File: src/rtl/clock_set_ctrl_pkg.sv
// Shared constants for the time-of-day set controller: state codes, BCD
// field limits and the load-target selector.
package clock_set_ctrl_pkg;

    // Legacy-compatible 2-bit state codes
    // state      | meaning
    // ST_RUN     | clock running, carry chain live, buttons only change mode
    // ST_SET_HR  | chain frozen, inc_btn steps the hours field
    // ST_SET_MIN | chain frozen, inc_btn steps the minutes field
    localparam logic [1:0] ST_RUN     = 2'd0;
    localparam logic [1:0] ST_SET_HR  = 2'd1;
    localparam logic [1:0] ST_SET_MIN = 2'd2;

    // Largest legal value of each BCD field; anything at or above wraps to 00
    localparam logic [7:0] BCD_MAX_MS = 8'h59;
    localparam logic [7:0] BCD_MAX_HR = 8'h23;

    // Which counter the next registered load strobe goes to
    typedef enum logic [1:0] {
        LD_NONE = 2'd0,
        LD_SEC  = 2'd1,
        LD_MIN  = 2'd2,
        LD_HR   = 2'd3
    } load_sel_e;

endpackage

File: src/rtl/clock_set_ctrl_tick_gen.sv
// Prescaler for the time-of-day chain: divides clk down to a one-cycle
// registered tick every DIV cycles. clr restarts the count so the first
// tick after a clear lands exactly DIV cycles later.
module tick_gen #(
    parameter int DIV   = 50_000_000,
    parameter int DIV_W = 26
) (
    input  logic clk,
    input  logic reset,
    input  logic clr,
    output logic tick
);

    localparam logic [DIV_W-1:0] CNT_LAST = DIV_W'(DIV - 1);
    localparam logic [DIV_W-1:0] CNT_ONE  = DIV_W'(1);

    logic [DIV_W-1:0] cnt;

    // Count 0..DIV-1 and emit tick the cycle after the terminal value
    always_ff @(posedge clk) begin
        if (!reset) begin
            cnt  <= '0;
            tick <= 1'b0;
        end else if (clr) begin
            cnt  <= '0;
            tick <= 1'b0;
        end else begin
            tick <= (cnt == CNT_LAST);
            cnt  <= (cnt == CNT_LAST) ? '0 : cnt + CNT_ONE;
        end
    end

endmodule

File: src/rtl/clock_set_ctrl.sv
// Sequencer for an external hh:mm:ss BCD counter chain. Generates the 1 Hz
// count enable, gates the carry chain, and runs the two-button time-set
// mode that writes hours/minutes through the counters' load ports.
module clock_set_ctrl
    import clock_set_ctrl_pkg::*;
#(
    parameter int DIV   = 50_000_000,
    parameter int DIV_W = 26
) (
    input  logic       clk,
    input  logic       reset,
    input  logic       mode_btn,
    input  logic       inc_btn,
    input  logic [7:0] sec_q,
    input  logic [7:0] min_q,
    input  logic [7:0] hr_q,
    input  logic       sec_co,
    input  logic       min_co,
    output logic       sec_cin,
    output logic       min_cin,
    output logic       hr_cin,
    output logic       sec_load,
    output logic       min_load,
    output logic       hr_load,
    output logic [7:0] ld_data,
    output logic       blink_hr,
    output logic       blink_min
);

    logic [1:0] state;
    logic [1:0] state_nxt;
    logic       tick;
    logic       clr_presc;
    logic       blink_phase;
    logic       busy;
    logic       inc_ok;
    logic       run_mode;
    load_sel_e  load_nxt;
    logic [7:0] ld_data_nxt;

    // The seconds value belongs to the counter bus but no decision here needs it
    logic unused_sec_q;
    assign unused_sec_q = ^sec_q;

    // Increment a BCD field, returning 00 at or above its maximum
    function automatic logic [7:0] bcd_inc(input logic [7:0] v, input logic [7:0] max_v);
        logic [7:0] r;
        if (v >= max_v) begin
            r = 8'h00;
        end else if (v[3:0] == 4'h9) begin
            r = {v[7:4] + 4'h1, 4'h0};
        end else begin
            r = {v[7:4], v[3:0] + 4'h1};
        end
        return r;
    endfunction

    tick_gen #(
        .DIV   (DIV),
        .DIV_W (DIV_W)
    ) u_tick_gen (
        .clk   (clk),
        .reset (reset),
        .clr   (clr_presc),
        .tick  (tick)
    );

    // Leaving set mode restarts the second so the clock resumes on a full second
    assign clr_presc = (state == ST_SET_MIN) && mode_btn;

    // Mode button walks RUN -> SET_HR -> SET_MIN -> RUN; stray codes recover to RUN
    always_comb begin
        state_nxt = state;
        if (mode_btn) begin
            case (state)
                ST_RUN:    state_nxt = ST_SET_HR;
                ST_SET_HR: state_nxt = ST_SET_MIN;
                default:   state_nxt = ST_RUN;
            endcase
        end
    end

    // Pick the next load strobe and value; mode beats inc, and inc is dropped
    // while a previous load is still in flight so it never reads a stale q
    always_comb begin
        busy        = sec_load | min_load | hr_load;
        inc_ok      = inc_btn && !mode_btn && !busy;
        load_nxt    = LD_NONE;
        ld_data_nxt = 8'h00;
        case (state)
            ST_SET_HR: begin
                if (inc_ok) begin
                    load_nxt    = LD_HR;
                    ld_data_nxt = bcd_inc(hr_q, BCD_MAX_HR);
                end
            end
            ST_SET_MIN: begin
                if (mode_btn) begin
                    load_nxt    = LD_SEC;
                    ld_data_nxt = 8'h00;
                end else if (inc_ok) begin
                    load_nxt    = LD_MIN;
                    ld_data_nxt = bcd_inc(min_q, BCD_MAX_MS);
                end
            end
            default: begin
                load_nxt    = LD_NONE;
                ld_data_nxt = 8'h00;
            end
        endcase
    end

    // State register
    always_ff @(posedge clk) begin
        if (!reset) begin
            state <= ST_RUN;
        end else begin
            state <= state_nxt;
        end
    end

    // Registered one-hot load strobes and the shared load value
    always_ff @(posedge clk) begin
        if (!reset) begin
            sec_load <= 1'b0;
            min_load <= 1'b0;
            hr_load  <= 1'b0;
            ld_data  <= 8'h00;
        end else begin
            sec_load <= (load_nxt == LD_SEC);
            min_load <= (load_nxt == LD_MIN);
            hr_load  <= (load_nxt == LD_HR);
            ld_data  <= ld_data_nxt;
        end
    end

    // Blink phase advances on each swallowed tick in set mode, parked low in RUN
    always_ff @(posedge clk) begin
        if (!reset) begin
            blink_phase <= 1'b0;
        end else if (state == ST_RUN) begin
            blink_phase <= 1'b0;
        end else if (tick) begin
            blink_phase <= ~blink_phase;
        end
    end

    // Carry chain is a zero-latency pass-through so all fields roll on one edge
    assign run_mode  = (state == ST_RUN);
    assign sec_cin   = run_mode && tick;
    assign min_cin   = run_mode && sec_co;
    assign hr_cin    = run_mode && min_co;
    assign blink_hr  = (state == ST_SET_HR) && blink_phase;
    assign blink_min = (state == ST_SET_MIN) && blink_phase;

endmodule

File: config.mk
export PLATFORM = ihp-sg13g2
export DESIGN_NAME = clock_set_ctrl
export DESIGN_NICKNAME = d
export VERILOG_FILES = /design/src/rtl/clock_set_ctrl_pkg.sv /design/src/rtl/clock_set_ctrl_tick_gen.sv /design/src/rtl/clock_set_ctrl.sv
export SDC_FILE = /design/constraint.sdc
export NUM_CORES = 1
export LEC_CHECK = 0
export ABC_AREA = 0
export BUFFER_PORTS_ARGS = -buffer_cell sg13g2_buf_2
export CORE_MARGIN = 20
export CORE_UTILIZATION = 60
export CTS_BUF_LIST = sg13g2_buf_16
export DETAILED_ROUTE_END_ITERATION = 7
export GPL_TIMING_DRIVEN = 0
export PLACE_DENSITY_LB_ADDON = 0.3
export SLEW_MARGIN = 20
export SYNTH_ARGS = -nofsm -noshare
export SYNTH_HDL_FRONTEND = slang
export SYNTH_SLANG_ARGS = --single-unit
File: constraint.sdc
create_clock -name clk -period 3.16 [get_ports clk]
set_clock_uncertainty 0.15 [all_clocks]
set_input_delay 0.632 -clock clk [delete_from_list [all_inputs] [get_ports clk]]
set_output_delay 0.632 -clock clk [all_outputs]
set_load 0.01 [all_outputs]
==> results of run 1 <==
kinds of logic after synthesis:
family / share of synthesized area
other: 0.00369
AO/OA/AOI/OAI: 0.0480
AND/OR/NAND/NOR: 0.283
XOR/XNOR: 0.126
flip-flops: 0.499
buffers and inverters: 0.0406
final cells by class:
class                   instances  area (µm²)
plain buffers                   8         116
repair buffers                 39         348
clock buffers                   9         408
fillers                       248        1130
flip-flops and latches         40        1960
multi-input cells             174        1800
tie cells                      41         298
inverters                       8        43.5
power breakdown:
part / switching (mW) / internal (mW) / total (mW)
logic: 0.0327 / 0.0255 / 0.0583
clock network: 0.154 / 0.413 / 0.567
registers: 0.00341 / 0.693 / 0.697
worst register-to-register path, delay by kind of cell, from the launching register on:
kind | cells | stage delay [ps]
buffers and inverters | 3 | 380
flip-flops | 1 | 220
AND/OR/NAND/NOR | 3 | 710
AO/OA/AOI/OAI | 1 | 190
layout by cell type, fill, tap and decap left out, drive strengths merged:
cell and n:
nand4 8, xnor2 13, and2 8, a21o 2
and4 5, or3 2, nor3 6, inv 8
xor2 21, dfrbpq 40, nand3 15, nor4 4
nand2b 7, nand2 13, and3 4, buf 56
nor2b 7, o21ai 6, nand3b 2, a21oi 6
or4 2, nor2 38, tielo 1, tiehi 40
a22oi 5
cells in the mapped netlist, drive strengths merged, types with 7 or more instances:
cell type	instances
xor2	21
nand4	8
xnor2	13
nand2b	7
nand2	13
dfrbpq	40
nand3	15
nor2	38
nor2b	7
buf	8
and2	8
inv	8
routing by layer:
| metal | vias to the layer above | global-route usage | part of all wire | wire (µm) |
|---|---|---|---|---|
| Metal1 | 950 | - | - | - |
| Metal2 | 746 | 0.183 | 0.58 | 3880 |
| Metal3 | 23 | 0.0953 | 0.40 | 2650 |
| Metal4 | 0 | 0 | 0.019 | 129 |
| Metal5 | - | 0 | 0 | 0 |
worst max path at each step:
stage                                      start                       endpoint  slack (ps)  depth (start not counted)
finish                                  mode_btn          ld_data[1]$_SDFF_PN0_        1360                          6
global placement                        mode_btn          ld_data[1]$_SDFF_PN0_        1270                          6
CTS                                     mode_btn          ld_data[1]$_SDFF_PN0_        1340                          6
floorplan                                inc_btn          ld_data[1]$_SDFF_PN0_        1540                          6
global route        u_tick_gen.cnt[0]$_SDFF_PP0_  u_tick_gen.cnt[14]$_SDFF_PP0_        1260                          7
detailed placement                      mode_btn          ld_data[1]$_SDFF_PN0_        1220                          6
sequential cells by signal, summed over array words and instances, names as in the netlist:
register / cells
min_load: 1
sec_load: 1
u_tick_gen.cnt: 26
ld_data: 7
u_tick_gen.tick: 1
state: 2
hr_load: 1
blink_phase: 1
through the flow:
stage	worst slack (ps)	cells	total power, mW	utilization	instance area [µm²]
finish	1360	319	1.32	0.815	4970
global route	1260	319	1.36	0.815	4970
CTS	1340	319	1.33	0.815	4970
detailed placement	1220	310	0.758	0.748	4560
global placement	1270	307	0.755	0.745	4540
floorplan	1540	271	0.735	-	4210
==> results.md, run 1 <==
- Worst skew pair latency: 160 ps
- GR Util All Layers: 0.0668
- Critical-path cell list: buf_2 -> nor4_1 -> and4_1 -> buf_1 -> nand3b_1 -> a21oi_1
- Syn Area/Cell: 16.9 µm²
- Aggregate global routing overflow: 0
- Min-Delay Path Depth: 1
- P&R area growth vs syn: 26.5%
- Drt wl/cell: 20.9 µm
- Reg2Reg Capture Point: u_tick_gen.cnt[14]$_SDFF_PP0_
- Setup Viol. Count Final: 0
- Initial Utilization: 0.645
- Global-route wire length before repair: 10600 µm
- Tcrit/Tclk final: 0.569
- Synth area leader: dfrbpq_1
- Syn Std Cell Area: approximately 3900 µm²
- Count of different cell masters after synthesis: 31
- Register area share after synthesis: 0.499
- NumNets Final: 351
- Worst Max-Slew Pin Slew: 348 ps
- Vias in the first global route: between 1500 and 2000
- DIE HEIGHT: around 120 µm
- Worst setup SP type: input port
- Post-CTS Resized: 0
- Vias per inst: 5.39
- Area of the core: 6100 µm²
- Leakage: 101 nW
- Ant. Diodes: 0
- Worst-path fanout max: 7
- Root Buffer Master: buf_16
- Reg2Reg Setup Slack: 1390 ps
- Path depth of the worst reg2reg path: 7
- Count of TritonRoute iterations in the first routing pass: 4
- Final setup TNS: 0 ps
- CTS tree: built
- Top delay family on crit path: simple AND/OR/NAND/NOR gates
- Via Count: 1719
- Worst hold path type: flop to flop
- Detailed Place HPWL: 5130 µm
- Hold EP: u_tick_gen.cnt[0]$_SDFF_PP0_
- Die Area: 14600 µm²
- Layout cell share with drive strength beyond 1: 0.169
- DRC: 0
- Max-fanout violation count: 0
- FF-to-FF Start: u_tick_gen.cnt[0]$_SDFF_PP0_
- Starting DRT DRC Count: 48
- Critical Path RT: 3030 ps
- WP buf/inv: 2
- CTS max path bufs: 2
- Seq cells post-synth: 40
- Final slew viol count: 0
- Slowest stage delay, CP: 310 ps
- Crit path time final: between 1500 and 2000 ps
- Synth top area share: 0.499
- CTS Sinks: 40
- Min-Delay Startpoint: u_tick_gen.cnt[0]$_SDFF_PP0_
- Rel. slew slack: 0.861
- Top_reg_cell synth: dfrbpq_1
- Initial antenna violation count: 0
- WP data arrival: about 1700 ps
- Clock Pin Slew Worst Setup and Hold Paths: ~20 ps
- Cell count after synthesis: roughly 230
- ANT nets after route: 0
- RSZ-0062 raised after global routing: false
- Hold_buf cts: 0
- Core Rows: 20
- H-tree depth: 3
- Final hold vios: 0
- Max cap viols: 0
- Outcome: complete, no violations
- GP Congestion: 0.463
- Worst IR Drop VDD: 1.80 mV
- Synth area leaders: dfrbpq_1, xor2_1, nor2_1, xnor2_1, nand3_1
- Pin count of the biggest net entering global routing: 9
- CP max stage cell: nor4_1
- Post-CTS Repair Setup Buffers: 0
- Setup CP Type: input port to flop
- Power per cell area: 266 nW/µm²
- Crit end category: flop
- Die Width: 121 µm
- Well-Tap Cells: 0
- I/O Buffers: 36
- WL final: 6660 µm
- I/O pin count: 46
- Total CTS buffers: 9
- Synth warnings: 1
- Peak Freq: 0.556 GHz
- Final Hold Slack: ~160 ps
(Power assumes the default switching activity.)
==> run 2: changes to the inputs <==
CORE_UTILIZATION = 55   (was 60)
clock period = 1.8 ns   (was 3.16 ns; I/O delays follow)
==> run 2 against run 1 <==
Effect of this change: combinational power rose by 71%; core utilization down 6.6 points; largest cell class unchanged; die area grew 6.0%; clock power increased by 76%; non-clock buffer count increased by 2; routed wire length fell by 4.9%; first-iteration DRC count grew to 2.8 times the previous value; hold slack lost 0.95 ps; sequential share of layout area shrank 0.20 points; sequential power increased by 75%.
==> results.md, run 2 (synthesis gave the netlist of run 1 again) <==
- Worst-path fanout max: 8
- Largest regs: u_tick_gen.cnt x26, ld_data x7, state x2
- Final hold vios: 0
- Vias in the first global route: roughly 1700
- Detailed Place HPWL: ~5000 µm
- Path depth of the worst reg2reg path: 8
- Power per cell area: 465 nW/µm²
- Worst path depth: 8
- Clk pwr share: 0.430
- Reg2Reg Setup Slack: 220 ps
- Critical path origin: u_tick_gen.cnt[7]$_SDFF_PP0_
- Crit end category: flop
- Worst IR Drop VDD: 2.67 mV
- DIE HEIGHT: approximately 120 µm
- Leakage: 139 nW
- Initial Utilization: 0.589
- CTS Sinks: 40
- Worst Setup EP: u_tick_gen.cnt[15]$_SDFF_PP0_
- Worst Max-Slew Pin Slew: 328 ps
- H-tree depth: 3
- RSZ-0062 raised after global routing: false
- Initial antenna violation count: 0
- Worst setup SP type: flop
- Starting DRT DRC Count: 134
- WL final: around 6300 µm
- Final slew viol count: 0
- FF-to-FF Start: u_tick_gen.cnt[7]$_SDFF_PP0_
- Slowest stage delay, CP: 220 ps
- Pint: 1.99 mW
- Crit path time final: 1580 ps
- Critical Path RT: between 1500 and 2000 ps
- Peak Freq: 0.633 GHz
- CP max stage cell: dfrbpq_1
- NumNets Final: 353
- I/O Buffers: 36
- WP data arrival: 1460 ps
- Max-fanout violation count: 0
- Aggregate global routing overflow: 0
- Reg with most FFs: u_tick_gen.cnt
- Core Rows: 21
- GP Congestion: about 0.51
- Via Count: roughly 1700
- Total CTS buffers: 9
- Reg2Reg Capture Point: u_tick_gen.cnt[15]$_SDFF_PP0_
- Final Util: 0.749
- Sequential share of power: 0.527
- I/O pin count: 46
- Vias per inst: 5.32
- Count of TritonRoute iterations in the first routing pass: 4
- Die Width: 125 µm
- DRC: 0
- Max cap viols: 0
- WP buf/inv: 3
- Setup Viol. Count Final: 0
- Rel. slew slack: 0.869
- Worst hold path type: flop to flop
- Commonest non-fill, non-tap cells in the layout: dfrbpq_1, tiehi, buf_2
- Ant. Diodes: 0
- Worst skew pair latency: 160 ps
- Global-route wire length before repair: slightly above 10000 µm
- Root Buffer Master: buf_16
- Hold_buf cts: 0
- CTS tree: built
- GR Util All Layers: 0.0585
- Critical-path cell list: nor4_1 -> nand4_1 -> nor3_1 -> a21o_1 -> buf_4 -> buf_8 -> buf_1 -> nor2_1
- Top delay family on crit path: simple AND/OR/NAND/NOR gates
- Well-Tap Cells: 0
- Final setup TNS: 0 ps
- ANT nets after route: 0
- Outcome: complete, no violations
- Drt wl/cell: 19.7 µm
- Switching Share: 0.144
- Layout cell share with drive strength beyond 1: 0.174
- NetSw: 0.335 mW
- Logic pwr share: 0.043
- Pin count of the biggest net entering global routing: 9
- Die Area: 15500 µm²
- Clock Pin Slew Worst Setup and Hold Paths: 20 ps
- Area of the core: 6670 µm²
- P&R area growth vs syn: 27.1%
- Setup CP Type: flop to flop
- CTS max path bufs: 2
- Tcrit/Tclk final: 0.877
- Largest register FFs: 26
run 2: changes by cell type in the layout (fill, tap and decap cells not counted):
cell	previous run	this run
buf_4	1	2
buf_1	6	7
nor2_2	2	3
nor2_1	36	35
run 2: timing repair:
item,CTS,global route
setup buffers,0,2
endpoints found under the setup margin,0,16
resized for setup,0,1
run 2: cell type report:
class	instances	area [µm²]
Timing Repair Buffer	41	370
Inverter	8	43.5
Fill cell	287	1670
Clock buffer	9	408
Multi-Input combinational cell	174	1800
Sequential cell	40	1960
Buffer	8	116
Tie cell	41	298
run 2: stage by stage:
| step | hold slack (ps) | power [mW] | setup slack [ps] | instance area [µm²] | instances |
|---|---|---|---|---|---|
| floorplan | 129 | 1.29 | 430 | 4210 | 271 |
| global placement | 148 | 1.33 | 210 | 4540 | 307 |
| detailed placement | 153 | 1.33 | 40.9 | 4560 | 310 |
| CTS | 158 | 2.34 | 27.2 | 4970 | 319 |
| global route | 174 | 2.38 | 115 | 5000 | 321 |
| finish | 159 | 2.32 | 221 | 5000 | 321 |
run 2: power by group through the flow:
stage	logic, mW	registers (mW)	clock network [mW]
final	0.0998	1.22	0.999
after global routing	0.111	1.22	1.05
after CTS	0.0981	1.22	1.01
after detailed placement	0.0973	1.23	0
after global placement	0.0949	1.23	0
after floorplan	0.0594	1.23	0
run 2: metal layers:
layer   wire length [µm]  track usage
Metal5                 0            0
Metal4               178            0
Metal3              2490       0.0810
Metal2              3660        0.164
run 2: how the worst min path moves through the flow:
stage	start	end	slack, ps	cells after the start
after global routing	u_tick_gen.cnt[0]$_SDFF_PP0_	u_tick_gen.cnt[0]$_SDFF_PP0_	170	1
after floorplan	u_tick_gen.cnt[0]$_SDFF_PP0_	u_tick_gen.cnt[0]$_SDFF_PP0_	130	1
after CTS	u_tick_gen.cnt[0]$_SDFF_PP0_	u_tick_gen.cnt[0]$_SDFF_PP0_	160	1
after global placement	u_tick_gen.cnt[0]$_SDFF_PP0_	u_tick_gen.cnt[0]$_SDFF_PP0_	150	1
after detailed placement	u_tick_gen.cnt[0]$_SDFF_PP0_	u_tick_gen.cnt[0]$_SDFF_PP0_	150	1
final	u_tick_gen.cnt[0]$_SDFF_PP0_	u_tick_gen.cnt[0]$_SDFF_PP0_	160	1
==> run 3: changes to the inputs <==
ABC_CLOCK_PERIOD_IN_PS = 1800   (was unset)
CORE_ASPECT_RATIO = 0.9   (was unset)
==> run 3 against run 2 <==
Effect of this change: global-route usage rose by 0.37 points; routed wire length rose by 1.0%; setup slack got worse by 79 ps; non-clock buffer count did not move; combinational power barely moved; power fell by 0.28%; core utilization fell by 0.51 points; first-iteration DRC count fell by 80%; largest power group unchanged.
==> results.md, run 3 (synthesis gave the netlist of run 1 again) <==
- Final setup TNS: 0 ps
- Starting DRT DRC Count: 27
- Core Rows: 20
- Pwr Total: between 2 and 2.5 mW
- WP data arrival: 1550 ps
- Top Usage Layer GRT: Metal2
- CP max stage cell: nor4_2
- Drt wl/cell: 19.9 µm
- Via Count: 1716
- Global-route wire length before repair: 10500 µm
- Worst skew pair latency: 160 ps
- Critical-path cell list: nand4_1 -> buf_4 -> nor4_2 -> buf_8 -> buf_1 -> nand4_1 -> xor2_1 -> nor2_2
- WP buf/inv: 3
- Critical Path RT: 1690 ps
- Worst IR Drop VDD: 3.86 mV
- Leakage: 137 nW
- Worst Max-Slew Pin Slew: 366 ps
- Post-Place Setup Slack: 55.6 ps
- Largest regs: u_tick_gen.cnt x26, ld_data x7, state x2
- H-tree depth: 3
- P&R area growth vs syn: 27.1%
- Max-fanout violation count: 0
- I/O pin count: 46
- Layout cell share with drive strength beyond 1: 0.174
- Register Area: about 2000 µm²
- Worst-path fanout max: 8
- Tcrit/Tclk final: 0.921
- Multi-input gate area: 1800 µm²
- Placed Cells: just over 300
- CTS max path bufs: 2
- Clock Pin Slew Worst Setup and Hold Paths: 20 ps
- GR Util All Layers: 0.0623
- Vias per inst: 5.35
- I/O Buffers: 36
- Commonest non-fill, non-tap cells in the layout: dfrbpq_1, tiehi, buf_2
- RSZ-0062 raised after global routing: false
- Final worst slack: 142 ps
- Die Area: 15500 µm²
- CTS Sinks: 40
- Slowest stage delay, CP: 230 ps
- Top delay family on crit path: simple AND/OR/NAND/NOR gates
- Final std cells w/o fill: 321
- GP Congestion: 0.491
- Detailed Place HPWL: 4960 µm
- Total CTS buffers: 9
- Die Width: about 130 µm
- Most frequent cell on the critical path: nand4_1
- Final Util: 0.744
- Power per cell area: 464 nW/µm²
- Setup Viol. Count Final: 0
- Min-Delay Path Depth: 2
- Crit path time final: approximately 1700 ps
- Metal3 GRT Util: 0.0919
- Reg with most FFs: u_tick_gen.cnt
- Initial antenna violation count: 0
- DIE HEIGHT: 120 µm
- Area of the core: roughly 6700 µm²
- Path depth of the worst reg2reg path: 8
- Crit end category: flop
- WL final: 6400 µm
- Largest register FFs: 26
- Final slew viol count: 0
- Outcome: complete, no violations
- Max cap viols: 0
- Final hold vios: 0
- CTS tree: built
- Well-Tap Cells: 0
- Initial Utilization: 0.585
- Setup CP Type: flop to flop
- Worst path depth: 8
- Layout fillers: 312
- Count of TritonRoute iterations in the first routing pass: 4
- DRC: 0
- Worst setup SP type: flop
- Grt Metal4 use: 0.000914
- Worst hold path type: flop to flop
- Vias in the first global route: 1770
- Rel. slew slack: 0.854
- NumNets Final: 353
- ANT nets after route: 0
- Aggregate global routing overflow: 0
- Metal2 Resource Use GR: 0.165
- Pin count of the biggest net entering global routing: 9
- Root Buffer Master: buf_16
- Peak Freq: between 0.6 and 0.7 GHz
- Ant. Diodes: 0
[run 3: cell counts in the layout (fill, tap and decap cells not counted)]
Identical to the previous run, type by type.
[run 3: power by group]
group	switching (mW)	internal [mW]	total [mW]
Sequential	0.00595	1.22	1.22
Clock	0.268	0.724	0.992
Combinational	0.0554	0.0448	0.100
Total	0.329	1.99	2.32
[run 3: path summary, 6_finish.rpt]
kind / slack (ps) / to / from
setup / recovery: 140 / u_tick_gen.cnt[20]$_SDFF_PP0_ / u_tick_gen.cnt[1]$_SDFF_PP0_
hold / removal: 170 / blink_phase$_SDFFE_PP0P_ / u_tick_gen.tick$_SDFF_PP0_
hold reg to reg: 170 / blink_phase$_SDFFE_PP0P_ / u_tick_gen.tick$_SDFF_PP0_
setup reg to reg: 140 / u_tick_gen.cnt[20]$_SDFF_PP0_ / u_tick_gen.cnt[1]$_SDFF_PP0_
[run 3: area by class of cell]
type | instances | share of cell area
flip-flops and latches | 40 | 0.392
multi-input cells | 174 | 0.360
clock buffers | 9 | 0.0817
repair buffers | 41 | 0.0741
tie cells | 41 | 0.0596
plain buffers | 8 | 0.0232
inverters | 8 | 0.00872
[run 3: worst reg2reg max path: stages (launching register included)]
cell	delay [ps]
dfrbpq_1	210
nand4_1	170
buf_4	130
nor4_2	240
buf_8	140
buf_1	160
nand4_1	160
xor2_1	130
nor2_2	50
[run 3: routing by layer]
layer,wire (µm),part of all wire
Metal2,3760,0.59
Metal3,2500,0.39
Metal4,138,0.022
Metal5,0,0
[run 3: through the flow]
step	hold WS [ps]	instance area, µm²
4_1_cts	169	4970
6_report	169	5000
3_3_place_gp	149	4540
5_1_grt	197	5000
2_1_floorplan	129	4210
3_5_place_dp	161	4560
[run 3: what timing repair did]
item                                   CTS  global route
setup endpoints to repair                0            16
resized for setup                        0             1
hold buffers                             0             0
endpoints found under the hold margin    0             0
setup buffers                            0             2
